File: src/rtl/vga_host_writer.sv
// vga_host_writer: buffered host-bus master in front of the text-mode VGA
// controller. System bytes are queued in a FIFO and replayed one per host_cs
// strobe while the controller reports host_busy = 0.
// Optional feature: define HOST_WR_OVF_EN to add the sticky `ovf` flag/port.
module vga_host_writer #(
  parameter int unsigned FIFO_DEPTH = 16,
  parameter int unsigned SETUP_LEN  = 2,
  parameter int unsigned STROBE_LEN = 4
) (
  input  logic                          gen,
  input  logic                          host_reset,
  input  logic                          in_valid,
  output logic                          in_ready,
  input  logic                          in_ad,
  input  logic [7:0]                    in_data,
  input  logic                          host_busy,
  output logic                          host_cs,
  output logic                          host_ad,
  output logic [7:0]                    host_data,
  output logic [$clog2(FIFO_DEPTH):0]   fifo_level,
  output logic                          idle
`ifdef HOST_WR_OVF_EN
  ,
  output logic                          ovf
`endif
);

  localparam int unsigned PW      = $clog2(FIFO_DEPTH);
  localparam int unsigned CNT_MAX = (SETUP_LEN > STROBE_LEN) ? SETUP_LEN : STROBE_LEN;
  localparam int unsigned CW      = (CNT_MAX > 1) ? $clog2(CNT_MAX) : 1;

  typedef enum logic [2:0] {
    S_IDLE,
    S_SETUP,
    S_STROBE,
    S_STALL,
    S_HOLD
  } state_t;

  state_t          state, state_next;
  logic [CW-1:0]   cnt, cnt_next;
  logic            busy_q;
  logic            load;
  logic            cs_next;

  logic [8:0]      mem [FIFO_DEPTH];
  logic [PW-1:0]   wr_ptr, rd_ptr;
  logic [PW:0]     level_next;
  logic            push, pop;
  logic [8:0]      head;

  assign in_ready = (fifo_level != (PW+1)'(FIFO_DEPTH));
  assign push     = in_valid && in_ready;
  assign pop      = (state == S_HOLD);
  assign head     = mem[rd_ptr];

  // Register host_busy once; the controller changes it on the falling edge.
  always_ff @(posedge gen or posedge host_reset) begin
    if (host_reset) busy_q <= 1'b0;
    else            busy_q <= host_busy;
  end

  // FIFO storage; contents need no reset since level/pointers gate access.
  always_ff @(posedge gen) begin
    if (push) mem[wr_ptr] <= {in_ad, in_data};
  end

  // Next FIFO occupancy; a full FIFO refuses pushes even when popping.
  always_comb begin
    level_next = fifo_level;
    if (push && !pop)      level_next = fifo_level + (PW+1)'(1);
    else if (pop && !push) level_next = fifo_level - (PW+1)'(1);
  end

  // FIFO pointers and level.
  always_ff @(posedge gen or posedge host_reset) begin
    if (host_reset) begin
      wr_ptr     <= '0;
      rd_ptr     <= '0;
      fifo_level <= '0;
    end else begin
      if (push) wr_ptr <= wr_ptr + PW'(1);
      if (pop)  rd_ptr <= rd_ptr + PW'(1);
      fifo_level <= level_next;
    end
  end

  // Strobe sequencer: next state, counter, head load and strobe level.
  always_comb begin
    state_next = state;
    cnt_next   = cnt;
    load       = 1'b0;
    unique case (state)
      S_IDLE: begin
        if (fifo_level != '0 && !busy_q) begin
          state_next = S_SETUP;
          cnt_next   = '0;
          load       = 1'b1;
        end
      end
      S_SETUP: begin
        if (busy_q) begin
          state_next = S_IDLE;
        end else if (cnt == CW'(SETUP_LEN - 1)) begin
          state_next = S_STROBE;
          cnt_next   = '0;
        end else begin
          cnt_next = cnt + CW'(1);
        end
      end
      S_STROBE: begin
        if (busy_q) begin
          state_next = S_STALL;
        end else if (cnt == CW'(STROBE_LEN - 1)) begin
          state_next = S_HOLD;
        end else begin
          cnt_next = cnt + CW'(1);
        end
      end
      S_STALL: begin
        // A stalled strobe restarts with a full count so the low width
        // before the rising edge is always STROBE_LEN busy-free cycles.
        if (!busy_q) begin
          state_next = S_STROBE;
          cnt_next   = '0;
        end
      end
      S_HOLD: begin
        state_next = S_IDLE;
      end
      default: begin
        state_next = S_IDLE;
      end
    endcase
    cs_next = !(state_next == S_STROBE || state_next == S_STALL);
  end

  // Sequencer state and registered bus outputs.
  always_ff @(posedge gen or posedge host_reset) begin
    if (host_reset) begin
      state     <= S_IDLE;
      cnt       <= '0;
      host_cs   <= 1'b1;
      host_ad   <= 1'b0;
      host_data <= '0;
      idle      <= 1'b1;
    end else begin
      state   <= state_next;
      cnt     <= cnt_next;
      host_cs <= cs_next;
      idle    <= (state_next == S_IDLE) && (level_next == '0);
      if (load) begin
        host_ad   <= head[8];
        host_data <= head[7:0];
      end
    end
  end

`ifdef HOST_WR_OVF_EN
  // Sticky overflow: any offered byte while the FIFO is full.
  always_ff @(posedge gen or posedge host_reset) begin
    if (host_reset)                ovf <= 1'b0;
    else if (in_valid && !in_ready) ovf <= 1'b1;
  end
`endif

endmodule

File: config.mk
export PLATFORM = ihp-sg13g2
export DESIGN_NAME = vga_host_writer
export DESIGN_NICKNAME = d
export VERILOG_FILES = /design/src/rtl/vga_host_writer.sv
export SDC_FILE = /design/constraint.sdc
export NUM_CORES = 1
export LEC_CHECK = 0
export BUFFER_PORTS_ARGS = -buffer_cell sg13g2_buf_2
export CORE_MARGIN = 20
export CORE_UTILIZATION = 54
export CTS_BUF_LIST = sg13g2_buf_8 sg13g2_buf_16
export DETAILED_ROUTE_END_ITERATION = 7
export GPL_ROUTABILITY_DRIVEN = 0
export PLACE_DENSITY_LB_ADDON = 0.3
export SLEW_MARGIN = 0
export SYNTH_ARGS = -nofsm -noshare
export SYNTH_HDL_FRONTEND = slang
export SYNTH_SLANG_ARGS = --single-unit
export TNS_END_PERCENT = 10
File: constraint.sdc
create_clock -name gen -period 2.5 [get_ports gen]
set_clock_uncertainty 0.05 [all_clocks]
set_input_delay 0.625 -clock gen [delete_from_list [all_inputs] [get_ports gen]]
set_output_delay 0.625 -clock gen [all_outputs]
set_load 0.005 [all_outputs]
## Word level (Yosys, flattened, before mapping)

Memories as Yosys holds them, arrays and structs flattened. A register that Yosys moved wholly into a read port is not among the register bits.
Index checks and enable logic that the tools add are counted.

- Bits in registers: 21
- Output and inout bits: 17
- RAM bits: 144
- Word-level logic and storage cells: 64
- Memories: 1
- Bits of input ports: 13

- Multiplexer cells: 20
- Reductions and logical operators: 16
- Add/subtract/negate cells: 5
- Eq/ne operators: 14

Memory list:

| name | depth | width | read ports | clocked after memory_dff | write ports | RTL line | text |
|---|---|---|---|---|---|---|---|
| mem | 16 | 9 | 1 | 1 | 1 | 46 | `logic [8:0] mem [FIFO_DEPTH];` |

Operators with widths:

| operator | number |
|---|---|
| 3-bit 2-to-1 mux | 6 |
| 3-bit by 2-bit equality test with 1-bit output (second input constant) | 4 |
| 2-bit 2-to-1 mux | 6 |
| 3-bit case mux with 4 select lines | 1 |
| 5-bit 2-to-1 mux | 2 |
| 2-bit != test (second input constant) | 5 |
| 4-bit by 1-bit adder with 4-bit output (second input constant) | 2 |
| 2-bit case mux with 4 select lines | 1 |
| 3-bit zero test | 2 |
| 6-bit AND reduction | 1 |
| 5-bit by 1-bit adder with 5-bit output (second input constant) | 1 |
| 1-bit logical AND | 5 |
| 5-bit zero test | 1 |
| 5-bit != test (second input constant) | 1 |
| 5-bit nonzero test | 1 |
| 5-bit by 1-bit subtractor with 5-bit output (second input constant) | 1 |
| 1-bit zero test | 4 |
| 1-bit 2-to-1 mux | 4 |
| 4-bit nonzero test | 1 |
| 3-bit by 1-bit equality test with 1-bit output (second input constant) | 1 |
| 3-bit equality test (second input constant) | 1 |
| 2-bit by 1-bit adder with 2-bit output (second input constant) | 1 |
| 2-bit by 1-bit equality test with 1-bit output (second input constant) | 1 |
| 2-bit equality test (second input constant) | 1 |
| 1-bit logical OR | 1 |

## Longest topological paths before layout

Gate-level depths: netlist of run 1.

- Depth after elaboration: 8
- Gate-level depth with buffers: 8
- Depth with buffers taken out: 5

## Least setup slack after synthesis of run 1

OpenSTA, ideal clock, no wires.

- Kind: input-to-reg
- Start point: input in_valid
- End point: memory mem[7][0]
- Setup slack: 0.946 ns
- Required time: 2.328 ns
- Arrival time: 1.382 ns
- Stages on the path: 7
- Buffers on the path: 2
- Setup time: 0.122 ns
- Cell sequence: buf_4 > inv_1 > a21oi_2 > nand4_1 > nor2_1 > buf_4 > mux2_1

- Word-level cells in the longest chain between the ends: 3

RTL lines:

| what | RTL line | text |
|---|---|---|
| start, declared | 12 | `input logic in_valid,` |
| 1-bit logical AND | 53 | `assign push = in_valid && in_ready;` |
| 1-bit 2-to-1 mux | 65 | `if (push) mem[wr_ptr] <= {in_ad, in_data};` |
| 1-bit 2-to-1 mux (implied by the code) | 65 |  |
| end, declared | 46 |  |

No other way between the ends.

## Final worst setup path of run 1

- Start point: register fifo_level[1]
- End point: output in_ready

- Word-level cells in the longest chain between the ends: 1

RTL lines:

| what | RTL line | text |
|---|---|---|
| start, declared | 20 | `output logic [$clog2(FIFO_DEPTH):0] fifo_level,` |
| start signal, assigned | 84 | `fifo_level <= level_next;` |
| 5-bit != test | 52 | `assign in_ready = (fifo_level != (PW+1)'(FIFO_DEPTH));` |
| end, declared | 13 | `output logic in_ready,` |

No other way between the ends.

==> out/qor.txt, run 1 <==
status: complete, but fails checks
violated checks: fanout limit
Hold Vio Cnt, Final: 0
DR WL Metal3: 11400 µm
Cell Area, Synth: 15300 µm²
# rows: 43
Core ar.: 27300 µm²
dpl ws: 447 ps
Setup Viol. Count Final: 0
Crit path required time: 1820 ps
max-cap violation count: 0
first-pass GRT wire length: 39400 µm
most common flop cell mapped by yosys: dfrbpq_1
Vias/cell: 6.06
Synth top cells by count: dfrbpq_1, mux2_1, mux4_1
VDD IR max: 4.85 mV
starting DRC count in detailed routing: 273
Clock Pin Slew Worst Setup and Hold Paths: 30 ps
final-report max-slew violation count: 0
fin util: 0.649
Crit. End Element: output pin
Yosys cell types: 39
Setup Buffers After CTS: 0
final worst path period share: 0.746
CTS Buf Count: 49
height of the chip: 208 µm
synthesized flop and latch total: 174
pin count of the biggest net entering global routing: 17
WL per Instance: 30.3 µm
Routed Wire Length: 25300 µm
RSZ-0062 raised after global routing: no
Slew @ Worst Pin: 657 ps
antenna violations before repair: 0
Die Span X: 208 µm
register area share after synthesis: 0.558
worst setup margin: 635 ps
Synth top area share: 0.558
Synth Instances: 597
CP Max Fanout: 8
maximum clock rate: 536 MHz
top-count cell post-synth: dfrbpq_1
Rel. slew slack: 0.738
top cells by area, synth: dfrbpq_1, mux2_1, mux4_1
max-fanout violation count: 1
synth-to-layout area growth: 15.9%
pwr/cell area: 614 nW/µm²
TNS Setup: 0 ps
Pleak: 736 nW
crit path kind: reg2out
PortBufs: 29
hold crit path type: reg2reg
drc violations: 0
clock insertion delay at the later pin of the skew report: 370 ps
critical path arrival: 1190 ps
1st-pass router iterations: 4
Die Footprint: 43300 µm²
starting density of the core: 0.559
CTS tree: built
# Taps: 0
Max H-tree Level: 5
clk sinks: 174
ratio of cells with drive above 1 in the final layout: 0.104
nets: 834
Metal2 wire length: 13400 µm
GR Overflow Total: 0
via count of the first global-routing pass: 5545
Final min period: 1870 ps
Overall Global Routing Usage: 0.0804
Final ANT Viol Nets: 0
final hold slack: 248 ps
Ports: 30
CTS root buf: buf_8
CP startpoint kind: flip-flop
clk buf depth: 3
Syn Area/Cell: 25.6 µm²
largest area contributor in the netlist: dfrbpq_1
via count: 5051
Hold-fix buffers, CTS: 0
post_cts resized: 0
Yosys warning total: 1
ANT cells: 0
Metal4 WL: 489 µm
hpwl dp: 18600 µm
-- worst paths after layout --
kind | start | to | slack (ps) | depth (start not counted)
worst max-delay path | fifo_level[1] | in_ready | 630 | 4
worst min-delay path | host_data[6] | host_data[6] | 250 | 2
worst max register to register | fifo_level[1] | host_data[6] | 700 | 7
worst min register to register | host_data[6] | host_data[6] | 250 | 2
max in group asynchronous | host_reset | host_data[7] | 1310 | 4
min in group asynchronous | host_reset | state[0] | 510 | 2
-- power breakdown --
group | switching [mW] | internal, mW
clock | 0.918 | 1.91
sequential | 0.507 | 5.55
combinational | 0.743 | 1.25
total | 2.17 | 8.71
-- metal layers --
metal | global-route usage | share of wire
Metal2 | 0.197 | 0.53
Metal4 | 0.00186 | 0.019
Metal3 | 0.130 | 0.45
Metal5 | 0 | 0
-- worst max-delay path, cell delays in order, from the launching register on --
cell and delay [ps]:
dfrbpq_1 170, buf_1 140, nor4_2 310, nand2_1 110, buf_2 90
-- sequential cells by signal, summed over array words and instances, names as in the netlist --
register / cells
state: 3
cnt: 2
host_cs: 1
mem: 144
idle: 1
host_data: 8
wr_ptr: 4
fifo_level: 5
rd_ptr: 4
host_ad: 1
busy_q: 1
-- logic make-up after synthesis --
group                     after synthesis  share of synthesized area
muxes                                 198                      0.283
AOI/OAI and AO/OA                      33                     0.0224
DFF                                   174                      0.558
buffers and inverters                  79                     0.0657
xor gates and xnor gates                8                    0.00760
other                                   1                   0.000475
and+or+nand+nor                       104                     0.0624
-- through the flow --
stage                     area (µm²)  instances  power (mW)
after floorplan                16300        740        7.62
after global placement         16100        770        7.94
after detailed placement       16100        770        8.06
after CTS                      17700        833        10.9
after global routing           17700        833        11.3
final                          17700        833        10.9
-- final cells by class --
type | count | area, µm²
tie | 144 | 1050
clock inverter | 14 | 76.2
clock buffer | 49 | 1500
multi-input combinational | 343 | 5740
sequential | 174 | 8520
fill | 1206 | 9590
inverter | 15 | 81.6
timing repair buffer | 94 | 738
-- layout by cell type (no fill, tap or decap), drive strengths merged, types with 3 or more instances in the layout --
| cell | count |
|---|---|
| a21oi | 15 |
| a221oi | 5 |
| and3 | 3 |
| buf | 143 |
| dfrbpq | 174 |
| inv | 29 |
| mux2 | 161 |
| mux4 | 37 |
| nand2 | 24 |
| nand2b | 10 |
| nand3 | 7 |
| nand4 | 4 |
| nor2 | 14 |
| nor2b | 10 |
| nor3 | 17 |
| nor4 | 5 |
| o21ai | 9 |
| or2 | 4 |
| tiehi | 144 |
| xnor2 | 7 |
No activity file was read; power rests on OpenSTA's default activity.
==> inputs of run 2 (changes only) <==
ABC_AREA = 1   (was unset)
clock period = 1.6 ns   (was 2.5 ns; I/O delays follow)
==> run 2 against run 1 <==
Effect of this change:
- the run still ends with fanout limit unresolved
- critical path depth unchanged
- synthesized cell count rose by 57%
- via count grew 36%
- wire length increased by 13%
- synthesized area is 0.51% higher
- die area rose by 0.41%
- register-to-register slack got worse by 540 ps
- first-iteration DRC count up 34%
- count of clock-buffer cells in the layout unchanged
- clock power up 56%
==> out/qor.txt, run 2 <==
clock insertion delay at the later pin of the skew report: 370 ps (about the same)
Hold Vio Cnt, Final: 0 (unchanged)
via count of the first global-routing pass: 6772 (+22%)
synthesized flop and latch total: 174 (unchanged)
Slew @ Worst Pin: 341 ps (-316 ps)
Largest regs: mem x144, host_data x8, fifo_level x5
antenna violations before repair: 0 (unchanged)
Synth Instances: 938 (+57%)
CTS tree: built
VDD IR max: 29.3 mV (+500%)
# Taps: 0 (unchanged)
Setup Buffers After CTS: 0 (unchanged)
Synth top area share: 0.555 (-0.00281)
pin count of the biggest net entering global routing: 17 (unchanged)
drc violations: 0 (unchanged)
largest area contributor in the netlist: dfrbpq_1
Pwr Total: 17.2 mW (+58%)
Die Footprint: 43500 µm² (+0.41%)
Pleak: 678 nW (-7.8%)
highest-delay cell along the critical path: dfrbpq_1
CP startpoint kind: flip-flop
starting DRC count in detailed routing: 365 (+34%)
hold wc startpoint: host_busy
clk buf depth: 3 (unchanged)
most common flop cell mapped by yosys: dfrbpq_1
Final ANT Viol Nets: 0 (unchanged)
starting density of the core: 0.562 (+0.00286)
status: complete, but fails checks
1st-pass router iterations: 4 (unchanged)
Overall Global Routing Usage: 0.0900 (+0.00962)
Vias/cell: 5.66 (-6.6%)
Synth top cells by count: nand2_1, dfrbpq_1, o21ai_1
most common library cell in the layout ignoring fill and taps: nand2_1
Core ar.: 27300 µm² (unchanged)
Clock Pin Slew Worst Setup and Hold Paths: 20 ps (about the same)
Largest register FFs: 144 (unchanged)
Setup Viol. Count Final: 0 (unchanged)
# rows: 43 (unchanged)
pwr/cell area: 944 nW/µm² (+54%)
CP dominant cell by count: buf_2
via count: 6871 (+36%)
Cell Area, Synth: 15400 µm² (+0.51%)
Crit. End Element: output pin
dpl cell area: 16600 µm² (+3.0%)
Die Span X: 209 µm (+0.21%)
CP Max Fanout: 5 (-3)
final worst path period share: 0.930
Yosys cell types: 27 (-31%)
TNS Setup: 0 ps (unchanged)
crit-path max cell delay: 220 ps (-90 ps)
PortBufs: 29 (unchanged)
ANT cells: 0 (unchanged)
GR Overflow Total: 0 (unchanged)
max-cap violation count: 0 (unchanged)
synth-to-layout area growth: 18.6%
hpwl dp: 21200 µm (+14%)
register area share after synthesis: 0.555 (-0.00281)
Final min period: 1490 ps
crit path kind: reg2out
number of fill cells: 1368 (+13%)
most frequent cells in the layout: nand2_1, dfrbpq_1, o21ai_1, tiehi, nand3_1
CTS root buf: buf_8
ratio of cells with drive above 1 in the final layout: 0.109 (+0.00438)
clk sinks: 174 (unchanged)
Routed Wire Length: 28500 µm (+13%)
Syn Area/Cell: 16.4 µm² (-36%)
nets: 1214 (+46%)
Rel. slew slack: 0.864 (+0.126)
fin util: 0.667 (+0.0180)
violated checks: fanout limit
Yosys warning total: 1 (unchanged)
Max H-tree Level: 5 (unchanged)
Ports: 30 (unchanged)
height of the chip: 209 µm (+0.21%)
max-fanout violation count: 1 (unchanged)
hold crit path type: in2reg
first-pass GRT wire length: 44500 µm (+13%)
reg2reg start: rd_ptr[0]
most flop-heavy register: mem
CTS Buf Count: 49 (unchanged)
crit path from: fifo_level[0]
crit-path cells: nor2_2 -> nand3_1 -> buf_2 -> buf_2
top cells by area, synth: dfrbpq_1, nand2_1, o21ai_1
critical path arrival: 1040 ps (-150 ps)
RSZ-0062 raised after global routing: no
final-report max-slew violation count: 0 (unchanged)
maximum clock rate: 672 MHz
Crit path required time: 1150 ps (-670 ps)
top-count cell post-synth: nand2_1
WL per Instance: 23.5 µm (-22%)
Final Cell Area: 18200 µm² (+2.8%)
[run 2: cells by family (layout without fill, tap and decap cells)]
| logic type | after synthesis | count (layout) | share of synthesized area |
|---|---|---|---|
| AO/OA/AOI/OAI | 208 | 208 | 0.125 |
| AND/OR/NAND/NOR | 430 | 430 | 0.232 |
| other | 1 | 144 | 0.000473 |
| XOR/XNOR | 7 | 7 | 0.00662 |
| flip-flops | 174 | 174 | 0.555 |
| buffers and inverters | 118 | 250 | 0.0804 |
[run 2: worst paths after layout]
check | slack [ps] | end | cells past startpoint
setup / recovery | 110 | in_ready | 4
hold / removal | 70 | busy_q | 1
setup reg to reg | 160 | host_data[2] | 10
hold reg to reg | 210 | state[2] | 1
max in group asynchronous | 880 | host_data[3] | 3
min in group asynchronous | 300 | state[1] | 2
[run 2: repair_timing]
| action | CTS | global route |
|---|---|---|
| hold buffers | 0 | 0 |
| setup endpoints to repair | 0 | 4 |
| resized for setup | 0 | 3 |
[run 2: critical path, delay by kind of cell, from the launching register on]
family	cells	cell delay [ps]
buffers and inverters	2	220
DFF	1	220
and+or+nand+nor	2	230
[run 2: layout make-up]
class | count | area (µm²) | area share
flip-flops and latches | 174 | 8530 | 0.468
multi-input cells | 645 | 5590 | 0.307
clock buffers | 49 | 1500 | 0.0826
repair buffers | 137 | 1180 | 0.0647
tie cells | 144 | 1050 | 0.0574
inverters | 50 | 281 | 0.0154
clock inverters | 14 | 76.2 | 0.00419
[run 2: routing by layer]
metal	vias up	track usage	wire length, µm
Metal3	187	0.142	12600
Metal1	3638	-	-
Metal2	3046	0.226	14600
Metal4	0	0.00134	1330
Metal5	-	0	0
[run 2: report_power, final]
| group | switching (mW) | internal, mW |
|---|---|---|
| Clock | 1.42 | 2.99 |
| Combinational | 1.99 | 1.49 |
| Sequential | 0.716 | 8.58 |
| Total | 4.12 | 13.1 |
[run 2: per-stage QoR]
stage / hold WS [ps] / setup slack (ps) / cells
2_1_floorplan: 194 / 402 / 1081
3_3_place_gp: 225 / 118 / 1150
3_5_place_dp: 200 / 101 / 1150
4_1_cts: 40.2 / 60.8 / 1213
5_1_grt: 24.4 / 6.69 / 1213
6_report: 69.8 / 112 / 1213
==> inputs of run 3 (changes only) <==
ABC_CLOCK_PERIOD_IN_PS = 1200   (was unset)
SLEW_MARGIN = 20   (was 0)
clock period = 1.2 ns   (was 1.6 ns; I/O delays follow)
==> run 3 against run 2 <==
Effect of this change:
- critical path depth rose by 5
- total power grew 37%
- critical endpoint is now mem[4][5]
- flip-flop and latch count unchanged
- highest routed layer is now Metal5
- utilization rose by 3.9 points
- largest power group unchanged
- the run ends with fanout limit, setup timing unresolved
- hold slack gained 11 ps
==> out/qor.txt, run 3 (synthesized netlist as in run 2, its figures left out) <==
RSZ-0062 raised after global routing: yes
Metal2 wire length: 15000 µm (+2.8%)
most flop-heavy register: mem
Worst Reg-to-Reg Cells: 9 (-1)
Reg2Reg Setup Slack: -70 ps (-230 ps)
first-pass GRT wire length: 45500 µm (+2.3%)
most common library cell in the layout ignoring fill and taps: nand2_1
GR Overflow Total: 0 (unchanged)
Final min period: 1270 ps
Pwr Total: 23.5 mW (+37%)
Clock Pin Slew Worst Setup and Hold Paths: 30 ps (about the same)
clk sinks: 174 (unchanged)
via count: 7084 (+3.1%)
nets: 1263 (+4.0%)
CP startpoint kind: flip-flop
drc violations: 0 (unchanged)
status: complete, but fails checks
worst setup margin: -66.2 ps (-178 ps)
via count of the first global-routing pass: 7032 (+3.8%)
WL per Instance: 23.1 µm (-2.0%)
CTS Buf Count: 49 (unchanged)
final hold slack: 81.1 ps (+11.3 ps)
hold crit path type: in2reg
PortBufs: 29 (unchanged)
max-fanout violation count: 1 (unchanged)
VDD IR max: 28.9 mV (-1.5%)
CTS root buf: buf_8
reg2reg start: fifo_level[1]
Rel. slew slack: 0.895 (+0.0307)
Vias/cell: 5.61 (-0.90%)
antenna violations before repair: 0 (unchanged)
max-cap violation count: 0 (unchanged)
Setup Viol. Count Final: 71 (+71)
Slew @ Worst Pin: 264 ps (-76.9 ps)
Hold Crit Endpoint: mem[2][6]
Crit path required time: 1370 ps (+220 ps)
most frequent cells in the layout: nand2_1, dfrbpq_1, o21ai_1, tiehi, nand3_1
maximum clock rate: 790 MHz
pwr/cell area: 1220 nW/µm² (+29%)
hpwl dp: 22000 µm (+3.6%)
Cells on Worst Hold Path: 3 (+2)
# Taps: 0 (unchanged)
Hold Vio Cnt, Final: 0 (unchanged)
1st-pass router iterations: 5 (+1)
Crit. End Element: flip-flop
crit path kind: reg2reg
Routed Wire Length: 29100 µm (+1.9%)
CP Max Fanout: 8 (+3)
synth-to-layout area growth: 25.5%
starting DRC count in detailed routing: 301 (-18%)
Final ANT Viol Nets: 0 (unchanged)
highest-delay cell along the critical path: dfrbpq_1
CTS tree: built
ANT cells: 0 (unchanged)
ratio of cells with drive above 1 in the final layout: 0.166 (+0.0568)
number of fill cells: 1235 (-9.7%)
violated checks: fanout limit, setup timing
pin count of the biggest net entering global routing: 17 (unchanged)
height of the chip: 209 µm (unchanged)
reg-to-reg endpoint: mem[4][5]
Max H-tree Level: 5 (unchanged)
final worst path period share: 1.06
Core ar.: 27300 µm² (unchanged)
clock insertion delay at the later pin of the skew report: 370 ps (about the same)
hold wc startpoint: in_data[6]
Metal4 WL: 1120 µm (-16%)
Pleak: 650 nW (-4.2%)
Die Footprint: 43500 µm² (unchanged)
crit-path max cell delay: 190 ps (-30 ps)
Die Span X: 209 µm (unchanged)
# rows: 43 (unchanged)
final-report max-slew violation count: 0 (unchanged)
clk buf depth: 3 (unchanged)
DR WL Metal3: 12900 µm (+2.7%)
Overall Global Routing Usage: 0.0914 (+0.00145)
crit-path cells: nor2_2 -> nand3_1 -> nand2_2 -> buf_1 -> nor3_2 -> nand2_1 -> buf_4 -> buf_8 -> o21ai_1
Largest register FFs: 144 (unchanged)
dpl ws: -88.6 ps (-190 ps)
Largest regs: mem x144, host_data x8, fifo_level x5
Ports: 30 (unchanged)
critical path arrival: 1440 ps (+400 ps)
starting density of the core: 0.562 (unchanged)
run 3: cell count changes in the layout (fill, tap and decap cells not counted), moves of 4 or more:
cell,change
buf_1,-17
buf_2,+19
buf_4,+15
buf_8,+31
nand2_1,-6
nand2_2,+6
nor2_1,-4
nor2_2,+4
run 3: cell type report:
class	count	area (µm²)	share of cell area
clock buffer	49	1500	0.0781
clock inverter	14	76.2	0.00396
inverter	50	285	0.0148
multi-input combinational	645	5640	0.293
sequential	174	8530	0.443
tie	144	1050	0.0542
timing repair buffer	186	2190	0.114
run 3: layer usage:
metal,track usage,part of all wire
Metal4,0.00495,0.039
Metal5,0,0.00041
Metal3,0.147,0.44
Metal2,0.222,0.52
run 3: per-stage QoR:
step                       util  instances  TNS, ps  cell area, µm²
final                     0.706       1262    -1650           19300
after global routing      0.706       1262   -13810           19300
after CTS                 0.700       1257     -182           19100
after detailed placement  0.640       1189    -2780           17500
after global placement    0.640       1189     -659           17500
after floorplan               -       1081        0           16400
run 3: worst max-delay path by stage:
stage	from	endpoint	slack, ps	depth (start not counted)
after floorplan	fifo_level[2]	mem[7][8]	2	12
after global placement	in_valid	mem[9][8]	-40	7
after detailed placement	in_valid	mem[9][7]	-90	7
after CTS	fifo_level[1]	in_ready	-80	4
after global routing	fifo_level[1]	mem[10][5]	-170	8
final	fifo_level[1]	mem[4][5]	-70	9
run 3: worst max-delay path, delay by kind of cell (launching register included):
family / cells / cell delay [ps]
simple gates: 5 / 460
flops: 1 / 190
buf+inv: 3 / 330
compound gates: 1 / 100
run 3: what timing repair did:
action | in CTS | in global routing
hold endpoints to repair | 1 | 0
endpoints found under the setup margin | 32 | 154
hold buffers | 1 | 0
setup buffers | 5 | 5
pin swaps | 9 | 7
resized for setup | 7 | 24
run 3: where the power goes:
part	total [mW]	internal [mW]	switching (mW)
logic	5.23	2.45	2.78
clock network	5.86	3.99	1.87
registers	12.4	11.4	0.954
total	23.5	17.9	5.60
